File: src/rtl/fetch_unit.sv
// Instruction-fetch stage: owns the PC, issues instruction-memory requests and
// fills the IF/ID register, honouring redirects, load-use stalls and memory wait states.
module fetch_unit #(
  parameter int              PC_W     = 18,
  parameter logic [PC_W-1:0] RESET_PC = '0,
  parameter logic [31:0]     NOP_WORD = 32'h0000_0000,
  parameter int              MAX_WAIT = 16
) (
  input  logic            clk,
  input  logic            rst_n,
  output logic            imem_req,
  output logic [PC_W-1:0] imem_addr,
  input  logic            imem_ready,
  input  logic [31:0]     imem_rdata,
  input  logic            stall,
  input  logic            redirect,
  input  logic [PC_W-1:0] redirect_pc,
  output logic [31:0]     if_id_instr,
  output logic [PC_W-1:0] if_id_pc4,
  output logic            if_id_valid,
  output logic [5:0]      opcode,
  output logic [5:0]      funct,
  output logic            fetch_err
);

  typedef enum logic {BOOT, FETCH} state_t;

  localparam logic [7:0] MAX_WAIT_C = MAX_WAIT[7:0];

  state_t          state;
  logic [PC_W-1:0] pc;
  logic [PC_W-1:0] pc_plus4;
  logic [7:0]      wait_cnt;

  function automatic logic [7:0] sat_inc(input logic [7:0] cnt);
    sat_inc = (cnt >= MAX_WAIT_C) ? MAX_WAIT_C : cnt + 8'd1;
  endfunction

  // Wraps modulo 2^PC_W; this wrapped value is also the jal link value.
  assign pc_plus4  = pc + PC_W'(4);
  assign imem_addr = pc;
  assign opcode    = if_id_instr[31:26];
  assign funct     = if_id_instr[5:0];

  always_ff @(posedge clk or negedge rst_n) begin
    if (!rst_n) begin
      state       <= BOOT;
      imem_req    <= 1'b0;
      pc          <= RESET_PC;
      if_id_instr <= NOP_WORD;
      if_id_pc4   <= '0;
      if_id_valid <= 1'b0;
      wait_cnt    <= '0;
      fetch_err   <= 1'b0;
    end else begin
      case (state)
        BOOT: begin
          state    <= FETCH;
          imem_req <= 1'b1;
        end
        FETCH: begin
          imem_req <= 1'b1;
          if (redirect) begin
            pc          <= {redirect_pc[PC_W-1:2], 2'b00};
            if_id_instr <= NOP_WORD;
            if_id_valid <= 1'b0;
            wait_cnt    <= '0;
          end else if (stall) begin
            // Returned word is dropped; the same address is re-presented.
          end else if (imem_ready) begin
            pc          <= pc_plus4;
            if_id_instr <= imem_rdata;
            if_id_pc4   <= pc_plus4;
            if_id_valid <= 1'b1;
            wait_cnt    <= '0;
          end else begin
            if_id_instr <= NOP_WORD;
            if_id_valid <= 1'b0;
            wait_cnt    <= sat_inc(wait_cnt);
            if (sat_inc(wait_cnt) >= MAX_WAIT_C) fetch_err <= 1'b1;
          end
        end
        default: state <= BOOT;
      endcase
    end
  end

endmodule

File: config.mk
export PLATFORM = asap7
export DESIGN_NAME = fetch_unit
export DESIGN_NICKNAME = d
export VERILOG_FILES = /design/src/rtl/fetch_unit.sv
export SDC_FILE = /design/constraint.sdc
export NUM_CORES = 1
export LEC_CHECK = 0
export BUFFER_PORTS_ARGS = -buffer_cell BUFx2_ASAP7_75t_R
export CAP_MARGIN = 5
export CORE_MARGIN = 1
export CORE_UTILIZATION = 40
export CORNER = TC
export CTS_CLUSTER_DIAMETER = 40
export DETAILED_ROUTE_END_ITERATION = 10
export GPL_ROUTABILITY_DRIVEN = 0
export PLACE_DENSITY = 0.66
export SYNTH_ARGS = -nofsm -noshare
export SYNTH_HDL_FRONTEND = slang
export SYNTH_SLANG_ARGS = --single-unit
File: constraint.sdc
# times in ps, capacitances in fF
create_clock -name clk -period 420 [get_ports clk]
set_clock_uncertainty 20 [all_clocks]
set_input_delay 63 -clock clk [delete_from_list [all_inputs] [get_ports clk]]
set_output_delay 63 -clock clk [all_outputs]
set_load 5 [all_outputs]
* Word level (Yosys, flattened, before mapping)
Cells that the tools add are included.
** Word-level totals
- Register bits :: 79
- Bits of input ports :: 55
- Output and inout port bits :: 83
** Cells by class
- Add/subtract/negate cells :: 2
- Order comparisons :: 2
- Equal/unequal tests :: 1
- Muxes and demuxes :: 13
- Bitwise operators :: 3
- Reduce and logical (&&, ||, !) cells :: 5
** Operator list (count)
- 32-bit two-way mux :: 3
- 18-bit two-way mux :: 3
- 8-bit two-way mux :: 4
- 18-bit by 3-bit adder with 18-bit output, second input constant :: 1
- 8-bit by 5-bit greater-or-equal comparator with 1-bit output, second input constant :: 2
- 8-bit by 1-bit adder with 8-bit output, second input constant :: 1
- 5-bit AND reduction :: 1
- 4-bit AND reduction :: 1
- 1-bit two-way mux :: 3
- 1-bit NOT :: 3
- 3-bit AND reduction :: 1
- 2-bit by 1-bit != test with 1-bit output, second input constant :: 1
- 2-bit AND reduction :: 1
- 2-bit nonzero test :: 1

* Longest topological paths before layout
Gate-level depths: netlist (run 1).
- Depth after elaboration :: 5
- Mapped depth :: 7
- Depth with buffers taken out :: 5

* Worst setup path after synthesis (run 1)
OpenSTA, ideal clock, no wires.
- Path kind :: register to register
- From :: reg pc[3], in the netlist imem_addr[3]
- To :: reg if_id_pc4[17]
- Data arrival time :: 320.6 ps
- Data required time :: 391.5 ps
- Slack :: 70.9 ps
- Stages on the path, launching flop included :: 7
- Clock period less this slack :: 349.1 ps
- Cells stage by stage :: DFFASRHQNx1 > OR5x1 > BUFx3 > OR4x1 > OR4x1 > OR3x1 > OA211x2
** On the way
- Cells in the longest elaborated chain, start to end :: 1
** Ends and longest elaborated chain
- start, declared :: RTL line 31 : logic [PC_W-1:0] pc;
- start signal, assigned :: RTL line 64 : pc <= {redirect_pc[PC_W-1:2], 2'b00};
- start signal, assigned :: RTL line 71 : pc <= pc_plus4;
- 18-bit by 3-bit adder with 18-bit output :: RTL line 40 : assign pc_plus4 = pc + PC_W'(4);
- end signal, assigned :: RTL line 73 : if_id_pc4 <= pc_plus4;
- end, declared :: RTL line 19 : output logic [PC_W-1:0] if_id_pc4,
No other way between the ends.
A chain may end at the register's enable or synchronous reset.

* Worst setup path in the final report (run 1)
Same ends and word-level chain as after synthesis.

==> flow_summary.toml, run 1 <==
[yosys]
ys.flop_type = "DFFASRHQNx1"
synth_compound_area_frac = 0.184
synth_top_area_frac = 0.514
async_flop_share = 1.00
ys_seq_area_frac = 0.514
synth_commonest_cells = "72 x DFFASRHQNx1, 72 x INVx1, 51 x AO21x1, 39 x AND3x1, 38 x BUFx2"
synth_comb_area_leader = "compound AO/OA/AOI/OAI gates"
synth_cells = 389
synth_largest_area_cell = "DFFASRHQNx1"
ys_top_cells_by_area = "DFFASRHQNx1 51%, AO21x1 8.4%, AND3x1 6.4%, INVx1 5.9%, BUFx2 5.2%"
synth.distinct_cells = 25
synthSimpleGateAreaFrac = 0.175
synth_fa_ha_area_frac = 0
netlist_area_um2 = 53.1
synth_xor_area_frac = 0.00906
syn_avg_cell_area_um2 = 0.137
yosys_warnings = 1
ys_ff_latch = 72

[routing]
dr_wl_m3_um = 577
wl_per_cell_um = 1.88
m4_length_um = 159
dr.first_iter.drc_count = 157
m2_length_um = 474
drc = 0
drt-total-wl_um = 1270
via_per_inst = 6.49
antenna_left = 0
vias = 4381
drtPass1Iterations = 3

[sta]
whs_ps = 6.57
slew_viol_final = 0
fmax_ghz = 2.83
worst_slack_ps = 66.7
tns_ps = 0
max-slew-margin-rel = 0.531
period_needed_ps = 353
worstMarginPinSlew_ps = 150
rsz0062_at_grt = "no"
post-route-period-util = 0.841
setup_violations = 0
finalHoldViolations = 0

[setup_path]
r2r_end = "if_id_pc4[17]"
r2r_slack_ps = 67
required_ps = 456
worstPathArrival_ps = 390
cp_top_family = "simple AND/OR/NAND/NOR gates"
cp_max_fo = 6
cp.buffers_inverters = 0
crit_top_cell = "OR4x1"
cp_cell_sequence = "OR5x1 -> OR4x1 -> OR4x1 -> OR3x1 -> OA211x2"
r2r.worst_path.cells = 5
cp.depth = 5
critical_path_class = "register to register"
critPathSlowestCell = "DFFASRHQNx1"
critPathMaxStageDelay_ps = 80
crit_path_end_kind = "register"
startpoint_type = "register"
r2r-start = "imem_addr[3]"

[cts]
clockBufferDepth = 2
cts_sinks = 72
path_clk_slew_ps = 26
clk_latency_ps = 63
cts_resized = 0
cts_tree = "built"
cts_max_level = 3
root_buffer = "BUFx4"
cts_buffers = 9

[floorplanning]
num_rows = 42
fp.dieW_um = 13.5
initial_core_util = 0.409
core-area_um2 = 130
io_pins = 138
die_h_um = 13.5
dieArea_um2 = 183

[finish]
drive_above_1_share = 0.347
layout.nets = 641
area_growth_pct = 29.1
n_antenna_cell = 0
fin_util = 0.528

[global_routing]
grt_pass1_wl_um = 1990
grt_max_degree = 42
grt-ovfl-total = 0
grt_usage = 0.0852
grt_pass1_vias = 4105

[placement]
post-place-ws_ps = 72.8
dp_hpwl_um = 913
io_buffer_count = 131

[power_and_ir_drop]
pwr_density_cell_nw_per_um2 = 7760
ir_drop_v = 0.00235
p_leak_nw = 46.1

[min_path]
min_to = "if_id_instr[19]"
holdCritPathClass = "primary input to register"
hold_depth = 3
min_from = "imem_rdata[19]"

[run]
drv_cap = 0

[status]
status = "complete, no violations"
==> worst min-delay path: stages <==
cell and delay [ps]:
BUFx2 15, AND3x1 14, AO21x1 17
==> layout by cell type (no fill, tap or decap), drive strengths merged <==
cell       count
AND3          39
OAI21         10
TIELO          4
NOR2           5
DFFASRHQN     72
OA211          5
BUF          161
OR2            7
OA21          13
TIEHI         73
NAND2          7
OR5            1
OR4            7
NAND3          3
AO21          51
AO221          1
AND4           1
XNOR2          3
INV           78
AND2          10
AO32          18
OR3           21
AND5           1
==> state kept, by name, summed over array words and instances, names as in the netlist <==
name / count
if_id_instr: 32
if_id_pc4: 16
imem_addr: 16
wait_cnt: 5
fetch_err: 1
if_id_valid: 1
state: 1
==> metal layers <==
metal / up-vias / track usage / share of wire
M4: 67 / 0.0320 / 0.13
M1: 1599 / - / -
M3: 346 / 0.159 / 0.45
M5: 0 / 0.0353 / 0.047
M7: - / 0 / 0
M2: 2369 / 0.194 / 0.37
M6: 0 / 0 / 0
==> through the flow <==
step	power, W	instance area [µm²]	std cells
floorplan	0.000356	56.4	464
global placement	0.000406	66.2	648
detailed placement	0.000408	66.2	648
CTS	0.000534	68.3	671
global route	0.000551	68.6	675
finish	0.000532	68.6	675
==> layout make-up <==
cell class / count / area [µm²]
tie: 77 / 3.37
inverter: 72 / 3.15
clock buffer: 10 / 0.991
timing repair buffer: 151 / 11.2
sequential: 72 / 27.3
clock inverter: 6 / 0.539
fill: 719 / 61.3
multi-input combinational: 203 / 19.6
tap: 84 / 2.45
==> what timing repair did <==
action,in CTS,in global routing
setup buffers,0,0
hold endpoints to repair,7,5
hold buffers,7,4
==> cell families (layout without fill, tap and decap cells) <==
| logic type | Yosys count | count (layout) |
|---|---|---|
| buffers and inverters | 112 | 239 |
| AND/OR/NAND/NOR | 102 | 102 |
| AO/OA/AOI/OAI | 98 | 98 |
| flip-flops | 72 | 72 |
| XOR/XNOR | 3 | 3 |
| other | 2 | 77 |
==> where the power goes <==
group / leakage, nW / switching, W / internal (W) / total (W)
Sequential: 11.6 / 0.0000228 / 0.000189 / 0.000212
Combinational: 32.7 / 0.000118 / 0.0000749 / 0.000192
Clock: 1.78 / 0.0000792 / 0.0000483 / 0.000128
==> worst max-delay path by stage <==
| stage | slack (ps) | from | endpoint |
|---|---|---|---|
| 2_1_floorplan | 71 | imem_addr[3] | if_id_pc4[17] |
| 3_3_place_gp | 76 | imem_addr[2] | if_id_pc4[17] |
| 3_5_place_dp | 73 | imem_addr[2] | if_id_pc4[17] |
| 4_1_cts | 68 | imem_addr[3] | if_id_pc4[17] |
| 5_1_grt | 60 | imem_addr[2] | if_id_pc4[17] |
| 6_report | 67 | imem_addr[3] | if_id_pc4[17] |
Note: power is estimated with default switching activity, not from simulation.
==> run 2, diff against run 1 <==
- ABC_AREA: unset -> 1
- PLACE_DENSITY: 0.66 -> 0.68
- clock period: 420 -> 310 ps (I/O delays scaled with it)
==> run 2 against run 1 <==
Net effect:
- first-iteration DRC count shrank 30%
- highest routed layer unchanged
- critical endpoint is now if_id_pc4[10]
- critical path depth is 1 higher
- final area increased by 14%
- clock power grew 52%
==> flow_summary.toml, run 2 <==
[yosys]
synth_largest_area_cell = "DFFASRHQNx1"
async_flop_share = 1.00
synth.distinct_cells = 31
ys_ff_latch = 72
ys_seq_area_frac = 0.470
yosys_warnings = 1
yosysMostFrequentCell = "INVx1"
ys_top_cells_by_area = "DFFASRHQNx1 47%, NAND2x1 6.2%, INVx1 5.8%, AO21x1 5.7%, OAI21x1 5.0%"
synth_cells = 425
syn_avg_cell_area_um2 = 0.137
netlist_area_um2 = 58.1
ys.flop_type = "DFFASRHQNx1"
synth_commonest_cells = "77 x INVx1, 72 x DFFASRHQNx1, 41 x NAND2x1, 38 x AO21x1, 31 x NOR2x1"
synth_top_area_frac = 0.470

[global_routing]
grt_pass1_vias = 4253
grt_use_m3 = 0.154
grt_max_degree = 47
grt_usage = 0.0817
grt-ovfl-total = 0
grtUsagem2 = 0.181
use_m4 = 0.0253
grt_pass1_wl_um = 2040
grt_busiest_layer = "M2"

[cts]
path_clk_slew_ps = 23
cts_buffers = 9
cts_setup_buffers = 0
cts_sinks = 72
root_buffer = "BUFx4"
cts_resized = 0
holdBufCountCts = 66
clk_latency_ps = 63
clockBufferDepth = 2
cts_max_level = 3
cts_tree = "built"

[floorplanning]
num_rows = 44
io_pins = 138
core-area_um2 = 142
initial_core_util = 0.408
dieArea_um2 = 197
fp.dieW_um = 14.0
die_h_um = 14.0

[setup_path]
startpoint_type = "register"
critical_path_class = "register to register"
cp_max_fo = 5
required_ps = 336
crit_path_end_kind = "register"
worstPathArrival_ps = 310

[sta]
worst_slack_ps = 26.2
whs_ps = 3.26
period_needed_ps = 284
finalHoldViolations = 0
setup_violations = 0
tns_ps = 0
worstMarginPinSlew_ps = 95.0
slew_viol_final = 0
rsz0062_at_grt = "no"
fmax_ghz = 3.52
post-route-period-util = 0.916
max-slew-margin-rel = 0.703

[routing]
wl_per_cell_um = 1.64
dr.first_iter.drc_count = 110
m4_length_um = 136
drtPass1Iterations = 3
dr_wl_m3_um = 581
drt-total-wl_um = 1280
antenna_left = 0
via_per_inst = 5.86
m2_length_um = 467
vias = 4557
drc = 0

[finish]
regMostFlops = "if_id_instr"
fillers = 750
layout.nets = 740
area_growth_pct = 34.5
final_common_cell = "BUFx2"
largest_reg_flops = 32
drive_above_1_share = 0.397
n_antenna_cell = 0
final_cell_mix = "200 x BUFx2, 77 x INVx1, 73 x TIEHIx1"
final_area_um2 = 78.1

[status]
status = "complete, no violations"

[power_and_ir_drop]
p_leak_nw = 53.4
pwr_density_cell_nw_per_um2 = 10400
power_w = 0.000813
ir_drop_v = 0.00257

[min_path]
holdCritPathClass = "primary input to register"

[placement]
dp_hpwl_um = 935
post-place-ws_ps = 25.9
io_buffer_count = 131
placed_cell_area_um2 = 71.3

[run]
drv_cap = 0
[run 2: cell type report]
cell class / count / area (µm²) / area share
Inverter: 81 / 3.62 / 0.0463
Timing Repair Buffer: 211 / 15.7 / 0.201
Clock inverter: 3 / 0.277 / 0.00355
Multi-Input combinational cell: 233 / 23.8 / 0.304
Clock buffer: 13 / 1.55 / 0.0198
Tie cell: 77 / 3.37 / 0.0431
Sequential cell: 72 / 27.3 / 0.350
Tap cell: 88 / 2.57 / 0.0329
[run 2: layer usage]
metal  part of all wire  vias to the layer above
M4                 0.11                       95
M1                    -                     1753
M3                 0.45                      301
M5                0.073                        0
M7                    0                        -
M2                 0.37                     2408
M6                    0                        0
[run 2: worst max-delay path: stages, from the launching register on]
cell and delay, ps:
DFFASRHQNx1 77, NOR2x1 34, NAND2x1 33, NOR2x2 27, XOR2x2 37, NAND2x1 11
OA21x2 25
[run 2: stage by stage]
stage | cells | utilization
2_1_floorplan | 500 | -
3_3_place_gp | 694 | 0.501
3_5_place_dp | 694 | 0.501
4_1_cts | 776 | 0.547
5_1_grt | 778 | 0.548
6_report | 778 | 0.548
[run 2: worst paths after layout]
kind	from	to	slack (ps)	cells after the start
worst max-delay path	imem_addr[3]	if_id_pc4[10]	26	6
max in group asynchronous	rst_n	imem_addr[14]	223	4
worst max register to register	imem_addr[3]	if_id_pc4[10]	26	6
min in group asynchronous	rst_n	if_id_instr[15]	7	4
worst min-delay path	redirect_pc[8]	imem_addr[8]	3	4
worst min register to register	fetch_err	fetch_err	36	1
[run 2: report_power, final]
part,internal [W],switching (W)
logic,0.000126,0.000206
clock network,0.0000954,0.0000991
registers,0.000258,0.0000283
[run 2: cell families (layout without fill, tap and decap cells)]
family,Yosys count,count (layout),synth area share
and+or+nand+nor,121,121,0.190
buffers and inverters,118,308,0.119
AOI/OAI and AO/OA,104,104,0.197
DFF,72,72,0.470
xor gates and xnor gates,8,8,0.0221
other,2,77,0.00151
==> run 3, diff against run 2 <==
- CORE_UTILIZATION: 40 -> 48
- GPL_TIMING_DRIVEN: unset -> 0
- PLACE_DENSITY: 0.68 -> 0.79
==> run 3 against run 2 <==
Net effect:
- power increased by 2.5%
- clock-buffer cell count decreased by 1
- first-iteration DRC count decreased by 16%
- sequential share of layout area decreased by 1.3 points
- non-clock buffer count increased by 29
- clock power increased by 5%
- wire length increased by 3.7%
- critical path type unchanged
- largest cell class unchanged
- largest power group unchanged
- highest routed layer unchanged
==> flow_summary.toml, run 3 (synthesized netlist as in run 2, its figures left out) <==
[status]
status = "complete, no violations"

[setup_path]
crit_top_cell = "NOR2x1"
r2r.worst_path.cells = 7
r2r_end = "imem_addr[9]"
critical_path_class = "register to register"
crit_path_end_kind = "register"
cp_max_fo = 5
r2r_slack_ps = 14
startpoint_type = "register"
critPathSlowestCell = "DFFASRHQNx1"
r2r-start = "imem_addr[2]"
critPathMaxStageDelay_ps = 81
worstPathArrival_ps = 324
required_ps = 338
cp_cell_sequence = "NOR2x1 -> NAND2x1 -> NOR2x1 -> XOR2x2 -> OAI21x1 -> BUFx2 -> AND2x2"

[cts]
clk_latency_ps = 64
cts_setup_buffers = 0
root_buffer = "BUFx4"
cts_tree = "built"
cts_max_level = 3
clockBufferDepth = 2
cts_resized = 0
path_clk_slew_ps = 25
cts_buffers = 9
cts_sinks = 72

[sta]
fmax_ghz = 3.38
post-route-period-util = 0.955
finalHoldViolations = 0
period_needed_ps = 296
slew_viol_final = 0
rsz0062_at_grt = "no"
setup_violations = 0
max-slew-margin-rel = 0.794
tns_ps = 0
worstMarginPinSlew_ps = 66.0

[min_path]
min_from = "imem_rdata[16]"
hold_depth = 4
holdCritPathClass = "primary input to register"
min_to = "if_id_instr[16]"

[global_routing]
grt_pass1_wl_um = 2060
grt_pass1_vias = 4434
grt_usage = 0.0949
grt-ovfl-total = 0
grt_max_degree = 73

[routing]
drt-total-wl_um = 1330
drtPass1Iterations = 3
antenna_left = 0
via_per_inst = 5.88
dr.first_iter.drc_count = 92
vias = 4699
wl_per_cell_um = 1.66
drc = 0

[finish]
multi_input_area_um2 = 23.8
fin_util = 0.685
largest_reg_flops = 32
final_area_um2 = 81.1
area_growth_pct = 39.6
final_cell_mix = "224 x BUFx2, 77 x INVx1, 73 x TIEHIx1"
layout.nets = 769
regMostFlops = "if_id_instr"
n_antenna_cell = 0
final_common_cell = "BUFx2"
drive_above_1_share = 0.421
seq_area_um2 = 27.3
fillers = 577

[floorplanning]
core-area_um2 = 118
io_pins = 138
initial_core_util = 0.490
num_rows = 40
dieArea_um2 = 169
die_h_um = 13.0
fp.dieW_um = 13.0

[power_and_ir_drop]
ir_drop_v = 0.00503
p_leak_nw = 58.0
power_w = 0.000834
pwr_density_cell_nw_per_um2 = 10300

[placement]
io_buffer_count = 130
dp_hpwl_um = 960
placed_cell_area_um2 = 73.1

[run]
drv_cap = 0
[run 3: cell count changes in the layout (fill, tap and decap cells not counted), sizes merged]
cell,before,now
CKINVDC,0,1
BUF,224,252
[run 3: area by class of cell]
type,instances,area share
inverters,81,0.0446
flip-flops and latches,72,0.337
repair buffers,203,0.189
well taps,80,0.0288
multi-input cells,233,0.293
tie cells,77,0.0415
clock buffers,12,0.0185
plain buffers,37,0.0408
clock inverters,4,0.00737
[run 3: where the power goes]
group / internal (W) / switching (W)
sequential: 0.000258 / 0.0000279
combinational: 0.000135 / 0.000210
clock: 0.0000975 / 0.000106
[run 3: repair_timing]
item	in CTS	in global routing
hold buffers	65	6
hold endpoints to repair	45	15
setup endpoints to repair	0	0
[run 3: how the worst max path moves through the flow]
stage / startpoint / end / cells after the start
after global routing: imem_addr[2] / imem_addr[9] / 7
after CTS: imem_addr[2] / imem_addr[9] / 7
after detailed placement: imem_addr[2] / imem_addr[10] / 6
after floorplan: imem_addr[2] / if_id_pc4[10] / 6
after global placement: imem_addr[2] / if_id_pc4[10] / 6
final: imem_addr[2] / imem_addr[9] / 7
[run 3: stage by stage]
stage                     instances  hold WS (ps)  setup slack (ps)
after floorplan                 500          5.34              44.1
after global placement          710          36.3              27.5
after detailed placement        710          36.5              27.5
after CTS                       791         0.696              14.8
after global routing            799          5.35              3.82
final                           799          8.92              13.8
[run 3: metal layers]
metal / vias to the layer above / wire [µm] / share of wire / GRT usage
M7: - / 0 / 0 / 0
M6: 0 / 0 / 0 / 0
M5: 0 / 71 / 0.054 / 0.0356
M4: 90 / 150 / 0.11 / 0.0302
M3: 330 / 642 / 0.48 / 0.188
M2: 2468 / 462 / 0.35 / 0.213
M1: 1811 / - / - / -
[run 3: worst max-delay path: cells and delay by family, from the launching register on]
kind | cells | cell delay [ps]
AOI/OAI and AO/OA | 1 | 13
xor gates and xnor gates | 1 | 40
DFF | 1 | 81
and+or+nand+nor | 4 | 106
buffers and inverters | 1 | 19
